Note: the PDK is modified. The flow below ran on ASAP7 with modified .lib files, in which the cells' delays, pin capacitances and power were randomly rescaled. The results are therefore not those of the original ASAP7. The other PDK files (.lef, .gds, wire RC) are unchanged.

### src/rtl/coin_change_dispenser.sv
// ============================================================================
// Module   : coin_change_dispenser
// Purpose  : Pays a refund credit back out as greedy coin codes over valid/ready.
//            Define COIN_DISPENSE_PENTAGON_EN to enable pentagon (5) coins.
// Revision : 1.0  initial release
// ============================================================================
`default_nettype none

module coin_change_dispenser (
    input  logic       clock,
    input  logic       reset,
    input  logic [3:0] credit,
    input  logic       refund,
    input  logic       ready,
    output logic [1:0] coin,
    output logic       valid,
    output logic       busy,
    output logic       done,
    output logic [3:0] coin_count
);

    typedef enum logic [1:0] {
        S_IDLE     = 2'd0,
        S_DISPENSE = 2'd1,
        S_DONE     = 2'd2
    } state_t;

    localparam logic [1:0] c_COIN_NONE     = 2'b00;
    localparam logic [1:0] c_COIN_CIRCLE   = 2'b01;
    localparam logic [1:0] c_COIN_TRIANGLE = 2'b10;
    localparam logic [1:0] c_COIN_PENTAGON = 2'b11;

    state_t     r_state;
    logic [3:0] r_remaining;
    logic [3:0] r_coin_count;
    logic       r_valid;
    logic       r_busy;
    logic       r_done;

    logic [1:0] w_coin_sel;
    logic [3:0] w_coin_value;
    logic [3:0] w_remaining_next;

    // Greedy pick never exceeds r_remaining, so the subtraction cannot wrap.
    always_comb begin
        w_coin_sel   = c_COIN_CIRCLE;
        w_coin_value = 4'd1;
`ifdef COIN_DISPENSE_PENTAGON_EN
        if (r_remaining >= 4'd5) begin
            w_coin_sel   = c_COIN_PENTAGON;
            w_coin_value = 4'd5;
        end else if (r_remaining >= 4'd3) begin
            w_coin_sel   = c_COIN_TRIANGLE;
            w_coin_value = 4'd3;
        end
`else
        if (r_remaining >= 4'd3) begin
            w_coin_sel   = c_COIN_TRIANGLE;
            w_coin_value = 4'd3;
        end
`endif
        w_remaining_next = r_remaining - w_coin_value;
    end

    always_ff @(posedge clock) begin
        if (reset) begin
            r_state      <= S_IDLE;
            r_remaining  <= 4'd0;
            r_coin_count <= 4'd0;
            r_valid      <= 1'b0;
            r_busy       <= 1'b0;
            r_done       <= 1'b0;
        end else begin
            case (r_state)
                S_IDLE: begin
                    if (refund) begin
                        r_coin_count <= 4'd0;
                        r_busy       <= 1'b1;
                        if (credit != 4'd0) begin
                            r_remaining <= credit;
                            r_valid     <= 1'b1;
                            r_state     <= S_DISPENSE;
                        end else begin
                            r_done  <= 1'b1;
                            r_state <= S_DONE;
                        end
                    end
                end
                S_DISPENSE: begin
                    if (ready) begin
                        r_remaining  <= w_remaining_next;
                        r_coin_count <= r_coin_count + 4'd1;
                        if (w_remaining_next == 4'd0) begin
                            r_valid <= 1'b0;
                            r_done  <= 1'b1;
                            r_state <= S_DONE;
                        end
                    end
                end
                S_DONE: begin
                    r_done  <= 1'b0;
                    r_busy  <= 1'b0;
                    r_state <= S_IDLE;
                end
                default: begin
                    r_valid <= 1'b0;
                    r_busy  <= 1'b0;
                    r_done  <= 1'b0;
                    r_state <= S_IDLE;
                end
            endcase
        end
    end

    assign coin       = r_valid ? w_coin_sel : c_COIN_NONE;
    assign valid      = r_valid;
    assign busy       = r_busy;
    assign done       = r_done;
    assign coin_count = r_coin_count;

endmodule

`default_nettype wire

### config.mk
export PLATFORM = asap7
export DESIGN_NAME = coin_change_dispenser
export DESIGN_NICKNAME = d
export VERILOG_FILES = /design/src/rtl/coin_change_dispenser.sv
export SDC_FILE = /design/constraint.sdc
export NUM_CORES = 1
export LEC_CHECK = 0
export BC_NLDM_LIB_FILES = /design/modified/asap7sc7p5t_AO_RVT_FF_nldm_211120.lib /design/modified/asap7sc7p5t_INVBUF_RVT_FF_nldm_220122.lib /design/modified/asap7sc7p5t_OA_RVT_FF_nldm_211120.lib /design/modified/asap7sc7p5t_SIMPLE_RVT_FF_nldm_211120.lib /design/modified/asap7sc7p5t_SEQ_RVT_FF_nldm_220123.lib
export BUFFER_PORTS_ARGS = -buffer_cell BUFx2_ASAP7_75t_R
export CORE_MARGIN = 1.2
export CORE_UTILIZATION = 55
export CORNER = BC
export CTS_CLUSTER_SIZE = 40
export DETAILED_ROUTE_END_ITERATION = 10
export HOLD_SLACK_MARGIN = 10.0
export PLACE_DENSITY = 0.91
export SLEW_MARGIN = 40
export SYNTH_ARGS = -nofsm -noshare
export SYNTH_HDL_FRONTEND = slang
export SYNTH_SLANG_ARGS = --single-unit
### constraint.sdc
# times in ps, capacitances in fF
create_clock -name clock -period 180 [get_ports clock]
set_clock_uncertainty 20 [all_clocks]
set_input_delay 0 -clock clock [delete_from_list [all_inputs] [get_ports clock]]
set_output_delay 0 -clock clock [all_outputs]
set_load 1 [all_outputs]
### asap7_excerpts/config.mk
# Some lines of asap7/config.mk
# A value set with ?= is a default, which the design's own settings replace.
export DONT_USE_CELLS          = *x1p*_ASAP7* *xp*_ASAP7*
export DONT_USE_CELLS          += SDF* ICG*
export IO_PLACER_H             ?= M4
export IO_PLACER_V             ?= M5
export MIN_ROUTING_LAYER       ?= M2
export MIN_CLK_ROUTING_LAYER   ?= M4
export MAX_ROUTING_LAYER       ?= M7
### asap7_excerpts/tech.lef
# Some lines of asap7/lef/asap7_tech_1x_201209.lef
LAYER M1
  TYPE ROUTING ;
  DIRECTION VERTICAL ;
  PITCH 0.036 ;
  WIDTH 0.018 ;
END M1
LAYER M2
  TYPE ROUTING ;
  DIRECTION HORIZONTAL ;
  WIDTH 0.018 ;
  PITCH 0.045 0.036 ;
END M2
LAYER M3
  TYPE ROUTING ;
  DIRECTION VERTICAL ;
  PITCH 0.036 ;
  WIDTH 0.018 ;
END M3
LAYER M4
  TYPE ROUTING ;
  DIRECTION HORIZONTAL ;
  PITCH 0.048 ;
  WIDTH 0.024 ;
END M4
LAYER M5
  TYPE ROUTING ;
  DIRECTION VERTICAL ;
  PITCH 0.048 ;
  WIDTH 0.024 ;
END M5
LAYER M6
  TYPE ROUTING ;
  DIRECTION HORIZONTAL ;
  PITCH 0.064 ;
  WIDTH 0.032 ;
END M6
LAYER M7
  TYPE ROUTING ;
  DIRECTION VERTICAL ;
  PITCH 0.064 ;
  WIDTH 0.032 ;
  TYPE ROUTING ;
  DIRECTION VERTICAL ;
END M7
# Some lines of asap7/lef/asap7sc7p5t_28_R_1x_220121a.lef
SITE asap7sc7p5t
  CLASS CORE ;
  SIZE 0.054 BY 0.270 ;
END asap7sc7p5t
### asap7_excerpts/setRC.tcl
# Some lines of asap7/setRC.tcl
# Resistance in kohm and capacitance in fF, per um of wire. Final timing uses extracted values instead.
set_layer_rc -layer M2 -resistance 4.62311E-02 -capacitance 1.84542E-01
set_layer_rc -layer M3 -resistance 3.63251E-02 -capacitance 1.53955E-01
set_layer_rc -layer M4 -resistance 2.03083E-02 -capacitance 1.89434E-01
set_layer_rc -layer M5 -resistance 1.93005E-02 -capacitance 1.71593E-01
set_layer_rc -layer M6 -resistance 1.18619E-02 -capacitance 1.76146E-01
set_layer_rc -layer M7 -resistance 1.25311E-02 -capacitance 1.47030E-01
set_wire_rc -signal -resistance 3.23151E-02 -capacitance 1.73323E-01
set_wire_rc -clock -resistance 5.13971E-02 -capacitance 1.44549E-01
### asap7_excerpts/modified/cells.lib
/* modified .lib: these are not the original PDK's values */
/* Excerpt of the modified library that the flow read. It holds, for a selection of cell families,
   the type with the most instances after synthesis of run 1. It also covers part of the worst setup
   path after layout of run 1. Some of that path's arcs have their delay table, with only the index
   points near the path's slews and loads. Of an arc's conditions, only those that set its delay on
   the path are kept. Further tables are examples, with their first few index points only. All files
   have the units and conditions of the first. Other cells, attributes and tables are omitted. */
/* /design/modified/asap7sc7p5t_AO_RVT_FF_nldm_211120.lib (modified) */
library (asap7sc7p5t_AO_RVT_FF_nldm_211120) {
  delay_model : table_lookup;
  capacitive_load_unit (1,ff);
  leakage_power_unit : "1pW";
  time_unit : "1ps";
  voltage_unit : "1V";
  nom_voltage : 0.77;
  lu_table_template (delay_template_7x7_x1) {
    variable_1 : input_net_transition;
    variable_2 : total_output_net_capacitance;
  }
  cell (AO21x1_ASAP7_75t_R) {
    area : 0.08748;
    leakage_power () {
      value : 127.123;
    }
    pin (Y) {
      direction : output;
      function : "(A1 * A2) + (B)";
    }
    pin (A1) {
      direction : input;
      capacitance : 0.688209;
      rise_capacitance : 0.688209;
      fall_capacitance : 0.678873;
    }
    pin (A2) {
      direction : input;
      capacitance : 0.703932;
      rise_capacitance : 0.703932;
      fall_capacitance : 0.703741;
    }
    pin (B) {
      direction : input;
      capacitance : 0.704254;
      rise_capacitance : 0.695768;
      fall_capacitance : 0.704254;
    }
  }
  cell (AO221x1_ASAP7_75t_R) {
    area : 0.1458;
    pin (Y) {
      direction : output;
      function : "(A1 * A2) + (B1 * B2) + (C)";
      timing () {
        related_pin : "B1";
        timing_sense : positive_unate;
        timing_type : combinational;
        when : "(A1 * !A2 * B2 * !C)";
        cell_fall (delay_template_7x7_x1) {
          index_1 ("5, 10");
          index_2 ("1.44, 2.88");
          values ( \
            "15.4791, 18.5389", \
            "16.3642, 19.4197" \
          );
        }
      }
    }
    pin (A1) {
      direction : input;
      capacitance : 0.582082;
      rise_capacitance : 0.573737;
      fall_capacitance : 0.582082;
    }
    pin (A2) {
      direction : input;
      capacitance : 0.544135;
      rise_capacitance : 0.540978;
      fall_capacitance : 0.544135;
    }
    pin (B1) {
      direction : input;
      capacitance : 0.633183;
      rise_capacitance : 0.633167;
      fall_capacitance : 0.633183;
    }
    pin (B2) {
      direction : input;
      capacitance : 0.59672;
      rise_capacitance : 0.59672;
      fall_capacitance : 0.591087;
    }
    pin (C) {
      direction : input;
      capacitance : 0.593197;
      rise_capacitance : 0.584624;
      fall_capacitance : 0.593197;
    }
  }
}
/* /design/modified/asap7sc7p5t_INVBUF_RVT_FF_nldm_220122.lib (modified) */
library (asap7sc7p5t_INVBUF_RVT_FF_nldm_211120) {
  lu_table_template (delay_template_7x7_x1) {
    variable_1 : input_net_transition;
    variable_2 : total_output_net_capacitance;
  }
  power_lut_template (power_template_7x7_x1) {
    variable_1 : input_transition_time;
    variable_2 : total_output_net_capacitance;
  }
  cell (BUFx2_ASAP7_75t_R) {
    area : 0.0729;
    pin (Y) {
      direction : output;
      function : "A";
      timing () {
        related_pin : "A";
        timing_sense : positive_unate;
        timing_type : combinational;
        cell_fall (delay_template_7x7_x1) {
          index_1 ("5, 10, 20");
          index_2 ("1.44, 2.88");
          values ( \
            "7.63521, 8.89513", \
            "8.56881, 9.82971", \
            "10.3504, 11.6163" \
          );
        }
      }
    }
    pin (A) {
      direction : input;
      capacitance : 0.675139;
      rise_capacitance : 0.675139;
      fall_capacitance : 0.674746;
    }
  }
  cell (BUFx3_ASAP7_75t_R) {
    area : 0.08748;
    leakage_power () {
      value : 172.214;
    }
    pin (Y) {
      direction : output;
      function : "A";
    }
    pin (A) {
      direction : input;
      capacitance : 0.81141;
      rise_capacitance : 0.811238;
      fall_capacitance : 0.81141;
    }
  }
  cell (INVx1_ASAP7_75t_R) {
    area : 0.04374;
    leakage_power () {
      value : 53.8167;
    }
    pin (Y) {
      direction : output;
      function : "!A";
      timing () {
        related_pin : "A";
        timing_sense : negative_unate;
        timing_type : combinational;
        cell_rise (delay_template_7x7_x1) {
          index_1 ("5, 10, 20");
          index_2 ("0.72, 1.44");
          values ( \
            "3.96401, 5.47127", \
            "5.09206, 6.75476", \
            "6.68848, 8.89704" \
          );
        }
      }
      internal_power () {
        related_pin : "A";
        rise_power (power_template_7x7_x1) {
          index_1 ("5, 10");
          index_2 ("0.72, 1.44, 2.88");
          values ( \
            "0.210754, 0.217057, 0.222229", \
            "0.20292, 0.206713, 0.210553" \
          );
        }
      }
    }
    pin (A) {
      direction : input;
      capacitance : 0.656367;
      rise_capacitance : 0.656331;
      fall_capacitance : 0.656367;
    }
  }
}
/* /design/modified/asap7sc7p5t_OA_RVT_FF_nldm_211120.lib (modified) */
library (asap7sc7p5t_OA_RVT_FF_nldm_211120) {
  lu_table_template (delay_template_7x7_x1) {
    variable_1 : input_net_transition;
    variable_2 : total_output_net_capacitance;
  }
  cell (OA21x2_ASAP7_75t_R) {
    area : 0.10206;
    leakage_power () {
      value : 140.888;
    }
    pin (Y) {
      direction : output;
      function : "(A1 * B) + (A2 * B)";
    }
    pin (A1) {
      direction : input;
      capacitance : 0.649275;
      rise_capacitance : 0.640626;
      fall_capacitance : 0.649275;
    }
    pin (A2) {
      direction : input;
      capacitance : 0.680915;
      rise_capacitance : 0.680915;
      fall_capacitance : 0.680842;
    }
    pin (B) {
      direction : input;
      capacitance : 0.668137;
      rise_capacitance : 0.668137;
      fall_capacitance : 0.660715;
    }
  }
  cell (OA31x2_ASAP7_75t_R) {
    area : 0.2187;
    pin (Y) {
      direction : output;
      function : "(A1 * B1) + (A2 * B1) + (A3 * B1)";
      timing () {
        related_pin : "A3";
        timing_sense : positive_unate;
        timing_type : combinational;
        cell_fall (delay_template_7x7_x1) {
          index_1 ("10, 20, 40");
          index_2 ("1.44, 2.88");
          values ( \
            "11.4157, 13.0308", \
            "13.1724, 14.7812", \
            "15.6264, 17.2881" \
          );
        }
      }
    }
    pin (A1) {
      direction : input;
      capacitance : 1.0257;
      rise_capacitance : 1.00667;
      fall_capacitance : 1.0257;
    }
    pin (A2) {
      direction : input;
      capacitance : 1.03022;
      rise_capacitance : 1.01352;
      fall_capacitance : 1.03022;
    }
    pin (A3) {
      direction : input;
      capacitance : 1.21662;
      rise_capacitance : 1.21662;
      fall_capacitance : 1.21496;
    }
    pin (B1) {
      direction : input;
      capacitance : 0.583972;
      rise_capacitance : 0.583972;
      fall_capacitance : 0.576072;
    }
  }
}
/* /design/modified/asap7sc7p5t_SIMPLE_RVT_FF_nldm_211120.lib (modified) */
library (asap7sc7p5t_SIMPLE_RVT_FF_nldm_250407) {
  lu_table_template (delay_template_7x7) {
    variable_1 : input_net_transition;
    variable_2 : total_output_net_capacitance;
  }
  power_lut_template (power_template_7x7) {
    variable_1 : input_transition_time;
    variable_2 : total_output_net_capacitance;
  }
  cell (AND3x1_ASAP7_75t_R) {
    area : 0.08748;
    cell_leakage_power : 92.8545;
    leakage_power () {
      value : 92.8545;
    }
    pin (Y) {
      direction : output;
      function : "(A * B * C)";
      timing () {
        related_pin : "A";
        timing_sense : positive_unate;
        timing_type : combinational;
        cell_rise (delay_template_7x7) {
          index_1 ("5, 10");
          index_2 ("0.72, 1.44, 2.88");
          values ( \
            "12.8275, 14.9123, 18.4722", \
            "13.8502, 15.9234, 19.4778" \
          );
        }
      }
    }
    pin (A) {
      direction : input;
      capacitance : 0.783986;
      rise_capacitance : 0.782906;
      fall_capacitance : 0.783986;
    }
    pin (B) {
      direction : input;
      capacitance : 0.734936;
      rise_capacitance : 0.734936;
      fall_capacitance : 0.721531;
    }
    pin (C) {
      direction : input;
      capacitance : 0.7745;
      rise_capacitance : 0.7745;
      fall_capacitance : 0.760174;
    }
  }
  cell (NAND2x1_ASAP7_75t_R) {
    area : 0.08748;
    cell_leakage_power : 103.692;
    leakage_power () {
      value : 103.692;
    }
    pin (Y) {
      direction : output;
      function : "(!A) + (!B)";
      timing () {
        related_pin : "A";
        timing_sense : negative_unate;
        timing_type : combinational;
        cell_rise (delay_template_7x7) {
          index_1 ("5, 10");
          index_2 ("0.72, 1.44, 2.88");
          values ( \
            "4.03257, 5.07374, 7.09764", \
            "4.88487, 5.93226, 7.96994" \
          );
        }
      }
      internal_power () {
        related_pin : "B";
        rise_power (power_template_7x7) {
          index_1 ("5, 10, 20");
          index_2 ("0.72, 1.44, 2.88");
          values ( \
            "0.212373, 0.232193, 0.250327", \
            "0.193697, 0.210893, 0.230893", \
            "0.187094, 0.197381, 0.211182" \
          );
        }
      }
    }
    pin (A) {
      direction : input;
      capacitance : 1.31636;
      rise_capacitance : 1.31636;
      fall_capacitance : 1.27528;
    }
    pin (B) {
      direction : input;
      capacitance : 1.31827;
      rise_capacitance : 1.31631;
      fall_capacitance : 1.31827;
    }
  }
  cell (NOR2x1_ASAP7_75t_R) {
    area : 0.08748;
    cell_leakage_power : 48.1665;
    leakage_power () {
      value : 48.1665;
    }
    pin (Y) {
      direction : output;
      function : "(!A * !B)";
      timing () {
        related_pin : "A";
        timing_sense : negative_unate;
        timing_type : combinational;
        cell_fall (delay_template_7x7) {
          index_1 ("40, 80");
          index_2 ("0.72, 1.44, 2.88, 5.76");
          values ( \
            "13.1685, 16.0243, 20.7543, 28.4691", \
            "17.1588, 20.8276, 27.0724, 37.1943" \
          );
        }
      }
    }
    pin (A) {
      direction : input;
      capacitance : 1.12212;
      rise_capacitance : 1.08433;
      fall_capacitance : 1.12212;
    }
    pin (B) {
      direction : input;
      capacitance : 1.13732;
      rise_capacitance : 1.13732;
      fall_capacitance : 1.1353;
    }
  }
  cell (OR4x1_ASAP7_75t_R) {
    area : 0.10206;
    cell_leakage_power : 59.4124;
    leakage_power () {
      value : 59.4124;
    }
    pin (Y) {
      direction : output;
      function : "(A) + (B) + (C) + (D)";
      timing () {
        related_pin : "A";
        timing_sense : positive_unate;
        timing_type : combinational;
        cell_rise (delay_template_7x7) {
          index_1 ("5, 10");
          index_2 ("0.72, 1.44");
          values ( \
            "4.93386, 5.95257", \
            "5.63882, 6.65876" \
          );
        }
      }
    }
    pin (A) {
      direction : input;
      capacitance : 0.762039;
      rise_capacitance : 0.762039;
      fall_capacitance : 0.760241;
    }
    pin (B) {
      direction : input;
      capacitance : 0.711828;
      rise_capacitance : 0.698487;
      fall_capacitance : 0.711828;
    }
    pin (C) {
      direction : input;
      capacitance : 0.710307;
      rise_capacitance : 0.695613;
      fall_capacitance : 0.710307;
    }
    pin (D) {
      direction : input;
      capacitance : 0.731314;
      rise_capacitance : 0.715337;
      fall_capacitance : 0.731314;
    }
  }
  cell (XNOR2x1_ASAP7_75t_R) {
    area : 0.17496;
    cell_leakage_power : 202.028;
    leakage_power () {
      value : 202.028;
    }
    pin (Y) {
      direction : output;
      function : "(A * B) + (!A * !B)";
      timing () {
        related_pin : "A";
        timing_sense : non_unate;
        timing_type : combinational;
        cell_rise (delay_template_7x7) {
          index_1 ("5, 10");
          index_2 ("0.72, 1.44");
          values ( \
            "4.74458, 6.01234", \
            "5.74819, 6.99206" \
          );
        }
      }
    }
    pin (A) {
      direction : input;
      capacitance : 2.32008;
      rise_capacitance : 2.25848;
      fall_capacitance : 2.32008;
    }
    pin (B) {
      direction : input;
      capacitance : 2.34495;
      rise_capacitance : 2.32523;
      fall_capacitance : 2.34495;
    }
  }
}
/* /design/modified/asap7sc7p5t_SEQ_RVT_FF_nldm_220123.lib (modified) */
library (asap7sc7p5t_SEQ_RVT_FF_nldm_220123) {
  lu_table_template (delay_template_7x7) {
    variable_1 : input_net_transition;
    variable_2 : total_output_net_capacitance;
  }
  power_lut_template (passive_power_template_7x1) {
    variable_1 : input_transition_time;
  }
  cell (DFFHQNx1_ASAP7_75t_R) {
    area : 0.2916;
    leakage_power () {
      value : 210.977;
    }
    pin (QN) {
      direction : output;
      function : "IQN";
      timing () {
        related_pin : "CLK";
        timing_sense : non_unate;
        timing_type : rising_edge;
        cell_rise (delay_template_7x7) {
          index_1 ("5, 10");
          index_2 ("5.76, 11.52, 23.04");
          values ( \
            "44.9351, 58.8188, 85.2723", \
            "46.2921, 60.1872, 86.6307" \
          );
        }
      }
    }
    pin (CLK) {
      direction : input;
      capacitance : 0.469809;
      rise_capacitance : 0.465704;
      fall_capacitance : 0.469809;
      internal_power () {
        when : "(!D * !QN)";
        fall_power (passive_power_template_7x1) {
          index_1 ("5, 10, 20");
          values ( \
            "0.978117, 0.970222, 0.963195" \
          );
        }
      }
    }
    pin (D) {
      direction : input;
      capacitance : 0.559215;
      rise_capacitance : 0.559215;
      fall_capacitance : 0.55733;
    }
    ff (IQN,IQNN) {
      clocked_on : "CLK";
      next_state : "!D";
    }
  }
}
# results with the modified .lib
### Use of the excerpt's cells after synthesis of run 1

Instances and area:

| cell type | count | total area (sq um) |
|---|---|---|
| INVx1 | 14 | 0.612 |
| DFFHQNx1 | 13 | 3.791 |
| NAND2x1 | 9 | 0.787 |
| AND3x1 | 5 | 0.437 |
| AO21x1 | 5 | 0.437 |
| NOR2x1 | 4 | 0.350 |
| OA21x2 | 3 | 0.306 |
| AO221x1 | 2 | 0.292 |
| OR4x1 | 2 | 0.204 |
| BUFx3 | 2 | 0.175 |
| BUFx2 | 2 | 0.146 |
| OA31x2 | 1 | 0.219 |
| XNOR2x1 | 1 | 0.175 |
| types not in the excerpt (21) | 32 | 4.272 |
| total | 95 | 12.203 |

### Slew, load and delay along the final worst setup path of run 1

Loads are pin plus wire capacitance. Wire resistance can move a delay away from a plain table lookup.

| launch | value |
|---|---|
| path kind | register to register |
| clock arrival at the launching flip-flop | 17.2 ps |

Arcs:

| cell type | pins | transitions | wire delay to the input (ps) | input slew (ps) | load (fF) | cell delay (ps) |
|---|---|---|---|---|---|---|
| DFFHQNx1 | CLK to QN | rise to rise | 0.0 | 9.8 | 9.98 | 55.7 |
| NOR2x1 | A to Y | rise to fall | 1.6 | 60.5 | 2.62 | 22.8 |
| OA31x2 | A3 to Y | fall to fall | 0.5 | 26.8 | 0.82 | 13.3 |
| AO221x1 | B1 to Y | fall to fall | 0.1 | 5.1 | 1.80 | 16.2 |
| AO32x1 | B1 to Y | fall to fall | 0.1 | 10.5 | 0.76 | 15.8 |
| BUFx2 | A to Y | fall to fall | 0.1 | 6.3 | 0.61 | 7.2 |

| end of the path | value |
|---|---|
| arrival time | 150.5 ps |
| data required time | 172.6 ps |
| path slack | 22.1 ps |

# results with the modified .lib
==> flow_summary.yaml, run 1 <==
outcome:
  status: "completed"
cts:
  cts_buffers: 3
  ctsResizeCount: 0
  cts.sinks: 13
  hold_buffers: 42
  clk_latency_ps: 17
  htree_levels: 1
  cts_root_buffer: "BUFx2"
  clock_path_buffers: 2
  cts.reportedPaths.clkPinSlew_ps: 10
  postCtsSetupBuffers: 0
  cts_tree: "built"
routing:
  num_vias: 1127
  drcViolationCount: 0
  drtIter0Drc: 16
  dr_wl_m3_um: 155
  vias_per_cell: 6.059
  postRouteAntennaNets: 0
  m2_length_um: 100
  drt-wirelength-per-cell_um: 1.532
  dr_wl_m4_um: 22
  wirelength_um: 285
  first_pass_iters: 3
cells_and_area:
  final_layout_size_suffix_gt1_share_pct: 53.90
  syn2layout_area_growth_pct: 42.06
  fillerInstances: 77
  diodes: 0
  multi_input_area_sq_um: 7.203
  layout.cells.non_filler: 186
  regArea_sq_um: 3.791
  finalNetCount: 163
die:
  coreArea_sq_um: 20.06
  die_y_um: 7.110
  start_util_pct: 60.83
  io_pins: 17
  fp.dieArea_sq_um: 50.55
  std_cell_rows: 16
  die_w_um: 7.110
setup_path:
  worstPathArrival_ps: 151
  startpoint_type: "flip-flop"
  crit_path_end_kind: "flip-flop"
  cp_data_required_time_ps: 173
  crit_fanout: 9
  critPathKind: "flip-flop to flip-flop"
synthesis:
  synth_top_cell_area_share_pct: 31.06
  synthArstFlopShare_pct: 0
  syn_nets: 103
  synthCells: 95
  ys.flop_type: "DFFHQNx1"
  ys_top_cells_by_area: "DFFHQNx1 (31%), NAND2x1 (6.5%), INVx1 (5.0%)"
  synth-seq-cells: 13
  yosysTopAreaCell: "DFFHQNx1"
  seq_area_frac_synth_pct: 31.06
  syn_area_per_cell_sq_um: 0.1285
  netlist_area_sq_um: 12.20
  yosysWarnings: 1
  synth_cell_types: 34
sta:
  final.setup.tns_ps: 0
  fmax_mhz: 6333
  relSlewSlack_pct: 81.11
  period_share_pct: 87.73
  tightest_slew_ps: 60.45
  fin_ws_ps: 22.09
  drv_slew: 0
  finalHoldViolCount: 0
  rsz0062_at_grt: "false"
  min_period_ps: 157.9
  finalSetupViolations: 0
placement:
  post-place-ws_ps: 29.65
  io_buffer_count: 16
  post-dp-hpwl_um: 177
  gp_congestion: 0.4563
  placed_cells: 140
global_routing:
  grt_pass1_wl_um: 473
  track_usage_pct: 7.323
  grt_pass1_vias: 1098
  grt_max_degree: 18
  grt_overflow: 0
flow_run:
  drv_cap: 0
power_and_ir_drop:
  power_density_nw_per_um2: 21730
  p_total_uw: 376.7
  p_leak_uw: 0.01387
  peakVddDrop_v: 0.007201
worst_hold_path:
  hold_path_class: "flip-flop to flip-flop"
-- worst max-delay path, cell delays in order (launching register included) --
cell	delay [ps]
DFFHQNx1	56
NOR2x1	23
OA31x2	13
AO221x1	16
AO32x1	16
BUFx2	7
-- cells in the mapped netlist (all sizes together), types with 3 or more instances --
| library cell | count |
|---|---|
| AO21 | 5 |
| AND2 | 5 |
| DFFHQN | 13 |
| BUF | 5 |
| NAND2 | 9 |
| AND3 | 5 |
| NOR2 | 4 |
| AO32 | 3 |
| INV | 16 |
| AOI21 | 4 |
| OA21 | 3 |
-- per-layer routing --
layer	up-vias	GRT usage, %	part of all wire (%)
M7	-	0	0
M6	0	0	0
M5	0	1.453	2.1
M4	14	3.083	7.7
M3	67	16.12	54
M2	597	14.45	35
M1	449	-	-
-- state kept, by name (all words and copies together) (netlist names) --
register,count
done,1
valid,1
r_state,2
busy,1
r_remaining,4
coin_count,4
-- stage by stage --
stage / area, sq um / hold WS, ps / utilization [%]
after floorplan: 12.20 / -15.39 / -
after global placement: 14.01 / -13.74 / 69.84
after detailed placement: 14.01 / -13.75 / 69.84
after CTS: 17.34 / 10.61 / 86.41
after global routing: 17.34 / 12.57 / 86.41
final: 17.34 / 10.70 / 86.41
-- worst paths after layout --
kind	from	end	slack [ps]	cells after the start
worst max register to register	r_remaining[0]	r_remaining[3]	22	5
worst max-delay path	r_remaining[0]	r_remaining[3]	22	5
worst min-delay path	done	done	11	1
worst min register to register	done	done	11	1
-- kinds of logic (layout without fill, tap and decap cells) --
kind of cell | Yosys count | in the layout | synth area share [%]
compound gates | 26 | 26 | 28.55
flops | 13 | 13 | 31.06
xor+xnor | 2 | 2 | 2.748
simple gates | 33 | 33 | 27.72
buf+inv | 21 | 80 | 9.916
-- cells in the final DEF (no fill, tap or decap), drive strengths merged --
cell type   n
INV        17
AO221       2
AO32        3
OR2         1
AND2        5
AND3        5
OA221       1
BUF        63
OA21        3
AO21        5
DFFHQN     13
NAND3       2
OA211       2
AND5        2
AND4        2
XNOR2       2
NOR2        4
AO22        2
OA31        1
AOI221      1
OR3         1
AO31        1
NAND2       9
AO211       1
OR4         2
AOI21       4
-- final cells by class --
type	count	area share, %
sequential	13	21.87
inverter	16	4.289
clock inverter	1	0.2523
multi-input combinational	61	41.55
clock buffer	3	1.262
timing repair buffer	60	25.40
tap	32	5.383
-- where the power goes --
part	switching (uW)	total [uW]	leakage [uW]	internal (uW)
Clock	35.8	64.4	0.000199	28.6
Combinational	57.2	135	0.0107	77.8
Sequential	13.6	177	0.00295	164
No activity file was read; power rests on OpenSTA's default activity.
==> run 2: changes to the inputs <==
- ABC_AREA: unset -> 1
- PLACE_DENSITY: 0.91 -> 0.9
# results with the modified .lib
==> flow_summary.yaml, run 2 <==
global_routing:
  grt_overflow: 0
  grt_use_m3_pct: 21.63
  grt_pass1_vias: 1301
  grt_use_m4_pct: 2.816
  track_usage_pct: 10.12
  grt_max_degree: 8
  grt_most_used_layer: "M3"
  m2_usage_pct: 21.27
  grt_pass1_wl_um: 647
worst_hold_path:
  hold_path_class: "input port to flip-flop"
placement:
  io_buffer_count: 16
  post-dp-hpwl_um: 173.8
  placed_cells: 164
  gp_congestion: 0.5100
  dpl-instance-area_sq_um: 15.37
outcome:
  status: "completed"
setup_path:
  slowest_delay_ps: 49
  crit_top_cell: "BUFx2"
  worstPathCellList: "INVx4 > NAND2x1 > BUFx2 > NAND3x1 > BUFx2 > NAND2x2 > INVx3 > NAND2x2 > BUFx2 > BUFx2 > OR3x1 > BUFx2 > INVx2 > BUFx2"
  crit_path_end_kind: "flip-flop"
  critPathKind: "flip-flop to flip-flop"
  startpoint_type: "flip-flop"
  cp_data_required_time_ps: 173
  cpMaxStageDelayCell: "DFFHQNx1"
  worstPathArrival_ps: 166
  crit_fanout: 5
  path_delay_family: "buffers and inverters"
  worst-path-buf-inv: 9
synthesis:
  ys_top_cells_by_area: "DFFHQNx1 (28%), NAND2x1 (14%), OAI21x1 (7.9%)"
  syn_area_per_cell_sq_um: 0.1160
  netlist_area_sq_um: 13.34
  yosys.cell_count.top_type: "NAND2x1"
  yosysTopAreaCell: "DFFHQNx1"
  ys.flop_type: "DFFHQNx1"
  synthCells: 115
  netlist_top_cells_count: "NAND2x1 (22), INVx1 (17), DFFHQNx1 (13)"
  seq_area_frac_synth_pct: 28.42
  synth_cell_types: 23
  syn_nets: 123
  synthArstFlopShare_pct: 0
  synth_top_cell_area_share_pct: 28.42
  synth-seq-cells: 13
  yosysWarnings: 1
sta:
  period_share_pct: 95.85
  relSlewSlack_pct: 85.26
  tightest_slew_ps: 47.18
  min_period_ps: 172.5
  drv_slew: 0
  finalHoldViolCount: 0
  fmax_mhz: 5796
  rsz0062_at_grt: "false"
  finalSetupViolations: 0
  final.setup.tns_ps: 0
cells_and_area:
  final_layout_size_suffix_gt1_share_pct: 55.44
  syn2layout_area_growth_pct: 49.40
  diodes: 0
  layout.cells.non_filler: 227
  stdcell_area_sq_um: 19.93
  finalNetCount: 202
  final_cell_mix: "BUFx2 (78), NAND2x1 (22), INVx1 (18)"
  final_common_cell: "BUFx2"
routing:
  m2_length_um: 134
  postRouteAntennaNets: 0
  first_pass_iters: 3
  num_vias: 1316
  drtIter0Drc: 3
  dr_wl_m4_um: 44
  vias_per_cell: 5.797
  drt-wirelength-per-cell_um: 1.767
  drcViolationCount: 0
  dr_wl_m3_um: 204
  wirelength_um: 401
power_and_ir_drop:
  power_density_nw_per_um2: 25070
  p_total_uw: 499.7
  p_leak_uw: 0.01686
  peakVddDrop_v: 0.01086
cts:
  ctsResizeCount: 0
  htree_levels: 1
  cts_tree: "built"
  cts.reportedPaths.clkPinSlew_ps: 11
  postCtsSetupBuffers: 0
  clock_path_buffers: 2
  cts_buffers: 3
  clk_latency_ps: 18
  cts.sinks: 13
  cts_root_buffer: "BUFx2"
  hold_buffers: 59
die:
  io_pins: 17
  fp.dieArea_sq_um: 53.66
  die_w_um: 7.325
  die_y_um: 7.325
  start_util_pct: 59.81
  std_cell_rows: 17
  coreArea_sq_um: 22.31
flow_run:
  drv_cap: 0
run 2: cell types whose count changed after synthesis, moves of 3 or more:
cell     delta
OR2x2       +5
AO32x1      -3
INVx2       +3
AOI21x1     +3
NAND2x2     +6
OAI21x1     +9
INVx1       +3
NAND2x1    +13
AND3x1      -5
AND2x2      -3
run 2: worst min-delay path, cell delays in order:
cell	delay, ps
BUFx2	6
BUFx2	6
BUFx2	6
BUFx2	6
BUFx2	6
BUFx2	8
AO21x1	8
AO21x1	7
INVx1	4
run 2: where the power goes:
| part | switching (uW) | leakage [uW] | internal (uW) |
|---|---|---|---|
| clock | 38.0 | 0.000199 | 28.6 |
| sequential | 18.1 | 0.00295 | 173 |
| combinational | 130 | 0.0137 | 112 |
run 2: worst paths after layout:
| kind | start | end | slack, ps | cells past startpoint |
|---|---|---|---|---|
| worst max register to register | r_state[0] | r_state[1] | 7 | 14 |
| worst max-delay path | r_state[0] | r_state[1] | 7 | 14 |
| worst min-delay path | reset | coin_count[0] | 11 | 9 |
| worst min register to register | done | done | 12 | 1 |
run 2: metal layers:
layer  up-vias  part of all wire [%]
M4          19                    11
M5           0                   4.2
M3         105                    51
M2         685                    33
M7           -                     0
M6           0                     0
M1         507                     -
run 2: stage by stage:
stage / setup slack (ps) / hold WS, ps / util (%)
2_1_floorplan: 43.31 / -16.83 / -
3_5_place_dp: 37.79 / -10.26 / 68.89
6_report: 7.479 / 11.24 / 89.35
3_3_place_gp: 39.00 / -10.54 / 68.89
4_1_cts: 15.91 / 10.02 / 89.35
5_1_grt: 4.741 / 12.88 / 89.35
run 2: cell type report:
| class | instances | area (sq um) |
|---|---|---|
| Clock buffer | 3 | 0.2187 |
| Multi-Input combinational cell | 73 | 7.859 |
| Timing Repair Buffer | 76 | 5.555 |
| Inverter | 27 | 1.473 |
| Clock inverter | 1 | 0.04374 |
| Sequential cell | 13 | 3.791 |
| Tap cell | 34 | 0.9914 |
| Fill cell | 74 | 2.377 |
run 2: cells by family after synthesis:
kind of cell,share of synthesized area (%)
flops,28.42
buf+inv,12.68
compound gates,22.84
simple gates,36.07
==> run 3: changes to the inputs <==
- CTS_BUF_LIST: unset -> BUFx4_ASAP7_75t_R BUFx8_ASAP7_75t_R BUFx16f_ASAP7_75t_R
# results with the modified .lib
==> flow_summary.yaml, run 3 (synthesis results as in run 2) <==
outcome:
  status: "completed"
power_and_ir_drop:
  switchingPower_uw: 186.7
  peakVddDrop_v: 0.01037
  pwr-share-clk_pct: 16.7
  power_density_nw_per_um2: 25930
  p_sw_share_pct: 35.72
  p_leak_uw: 0.01712
  p_total_uw: 522.8
  seq_power_share_pct: 36.7
  pwr-share-comb_pct: 46.7
  p_int_uw: 336.0
setup_path:
  worstPathCellList: "NAND2x1 > BUFx2 > OR2x6 > BUFx2 > NAND2x2 > NAND2x2 > INVx5 > OAI21x1 > BUFx2 > OAI21x1 > BUFx2 > INVx2 > BUFx2"
  cp_data_required_time_ps: 174
  crit_top_cell: "BUFx2"
  worstPathArrival_ps: 168
  critPathKind: "flip-flop to flip-flop"
  crit_fanout: 6
  cpMaxStageDelayCell: "DFFHQNx1"
  path_delay_family: "buffers and inverters"
  startpoint_type: "flip-flop"
  crit_path_end_kind: "flip-flop"
  worst-path-buf-inv: 7
  slowest_delay_ps: 47
cts:
  cts_tree: "built"
  clock_path_buffers: 2
  hold_buffers: 61
  cts.sinks: 13
  postCtsSetupBuffers: 0
  htree_levels: 1
  clk_latency_ps: 21
  cts.reportedPaths.clkPinSlew_ps: 8
  cts_buffers: 3
  cts_root_buffer: "BUFx4"
  ctsResizeCount: 0
sta:
  whs_ps: 11.18
  period_share_pct: 96.79
  rsz0062_at_grt: "false"
  tightest_slew_ps: 44.56
  final.setup.tns_ps: 0
  finalSetupViolations: 0
  relSlewSlack_pct: 86.08
  min_period_ps: 174.2
  finalHoldViolCount: 0
  drv_slew: 0
  fmax_mhz: 5740
die:
  die_w_um: 7.325
  die_y_um: 7.325
  std_cell_rows: 17
  io_pins: 17
  coreArea_sq_um: 22.31
  fp.dieArea_sq_um: 53.66
  start_util_pct: 59.81
routing:
  postRouteAntennaNets: 0
  m2_length_um: 131
  drtIter0Drc: 11
  dr_wl_m4_um: 51
  num_vias: 1363
  wirelength_um: 403
  first_pass_iters: 2
  drcViolationCount: 0
  drt-wirelength-per-cell_um: 1.760
  dr_wl_m3_um: 203
  vias_per_cell: 5.952
placement:
  post-dp-hpwl_um: 173.8
  io_buffer_count: 16
  gp_congestion: 0.5100
global_routing:
  grt_pass1_vias: 1302
  grt_overflow: 0
  grt_max_degree: 9
  grt_pass1_wl_um: 656
  track_usage_pct: 10.22
cells_and_area:
  fillerInstances: 74
  syn2layout_area_growth_pct: 51.14
  final_layout_size_suffix_gt1_share_pct: 55.90
  diodes: 0
  finalNetCount: 204
  multi_input_area_sq_um: 7.859
  final_common_cell: "BUFx2"
  final_cell_mix: "BUFx2 (77), NAND2x1 (22), INVx1 (18)"
  regArea_sq_um: 3.791
worst_hold_path:
  hold_path_class: "flip-flop to flip-flop"
flow_run:
  drv_cap: 0
==> run 3: final cells by class <==
| cell class | instances | share of cell area, % |
|---|---|---|
| clock buffer | 3 | 1.518 |
| clock inverter | 1 | 0.2169 |
| inverter | 27 | 7.303 |
| multi-input combinational | 73 | 38.97 |
| sequential | 13 | 18.80 |
| tap | 34 | 4.917 |
| timing repair buffer | 78 | 28.27 |
==> run 3: final timing paths <==
kind | startpoint | end | slack (ps) | depth (start not counted)
worst min register to register | done | done | 11 | 1
worst min-delay path | done | done | 11 | 1
worst max-delay path | r_state[0] | r_remaining[1] | 6 | 13
worst max register to register | r_state[0] | r_remaining[1] | 6 | 13
==> run 3: through the flow <==
stage / setup WS, ps / utilization [%] / instances / instance area, sq um
global route: 2.820 / 90.39 / 229 / 20.16
floorplan: 43.31 / - / 115 / 13.34
global placement: 39.00 / 68.89 / 164 / 15.37
detailed placement: 37.79 / 68.89 / 164 / 15.37
finish: 5.778 / 90.39 / 229 / 20.16
CTS: 14.42 / 90.39 / 229 / 20.16
==> run 3: per-layer routing <==
metal,part of all wire [%],up-vias,GRT usage (%)
M1,-,511,-
M2,33,694,20.98
M3,50,131,21.63
M4,13,27,3.459
M5,4.0,0,3.468
M6,0,0,0
M7,0,-,0
==> run 3: power groups by stage <==
| stage | combinational (uW) | clock, uW | sequential [uW] |
|---|---|---|---|
| after floorplan | 153 | 0 | 191 |
| after global placement | 172 | 0 | 193 |
| after detailed placement | 174 | 0 | 194 |
| after CTS | 233 | 84.4 | 191 |
| after global routing | 251 | 90.5 | 192 |
| final | 244 | 87.1 | 192 |
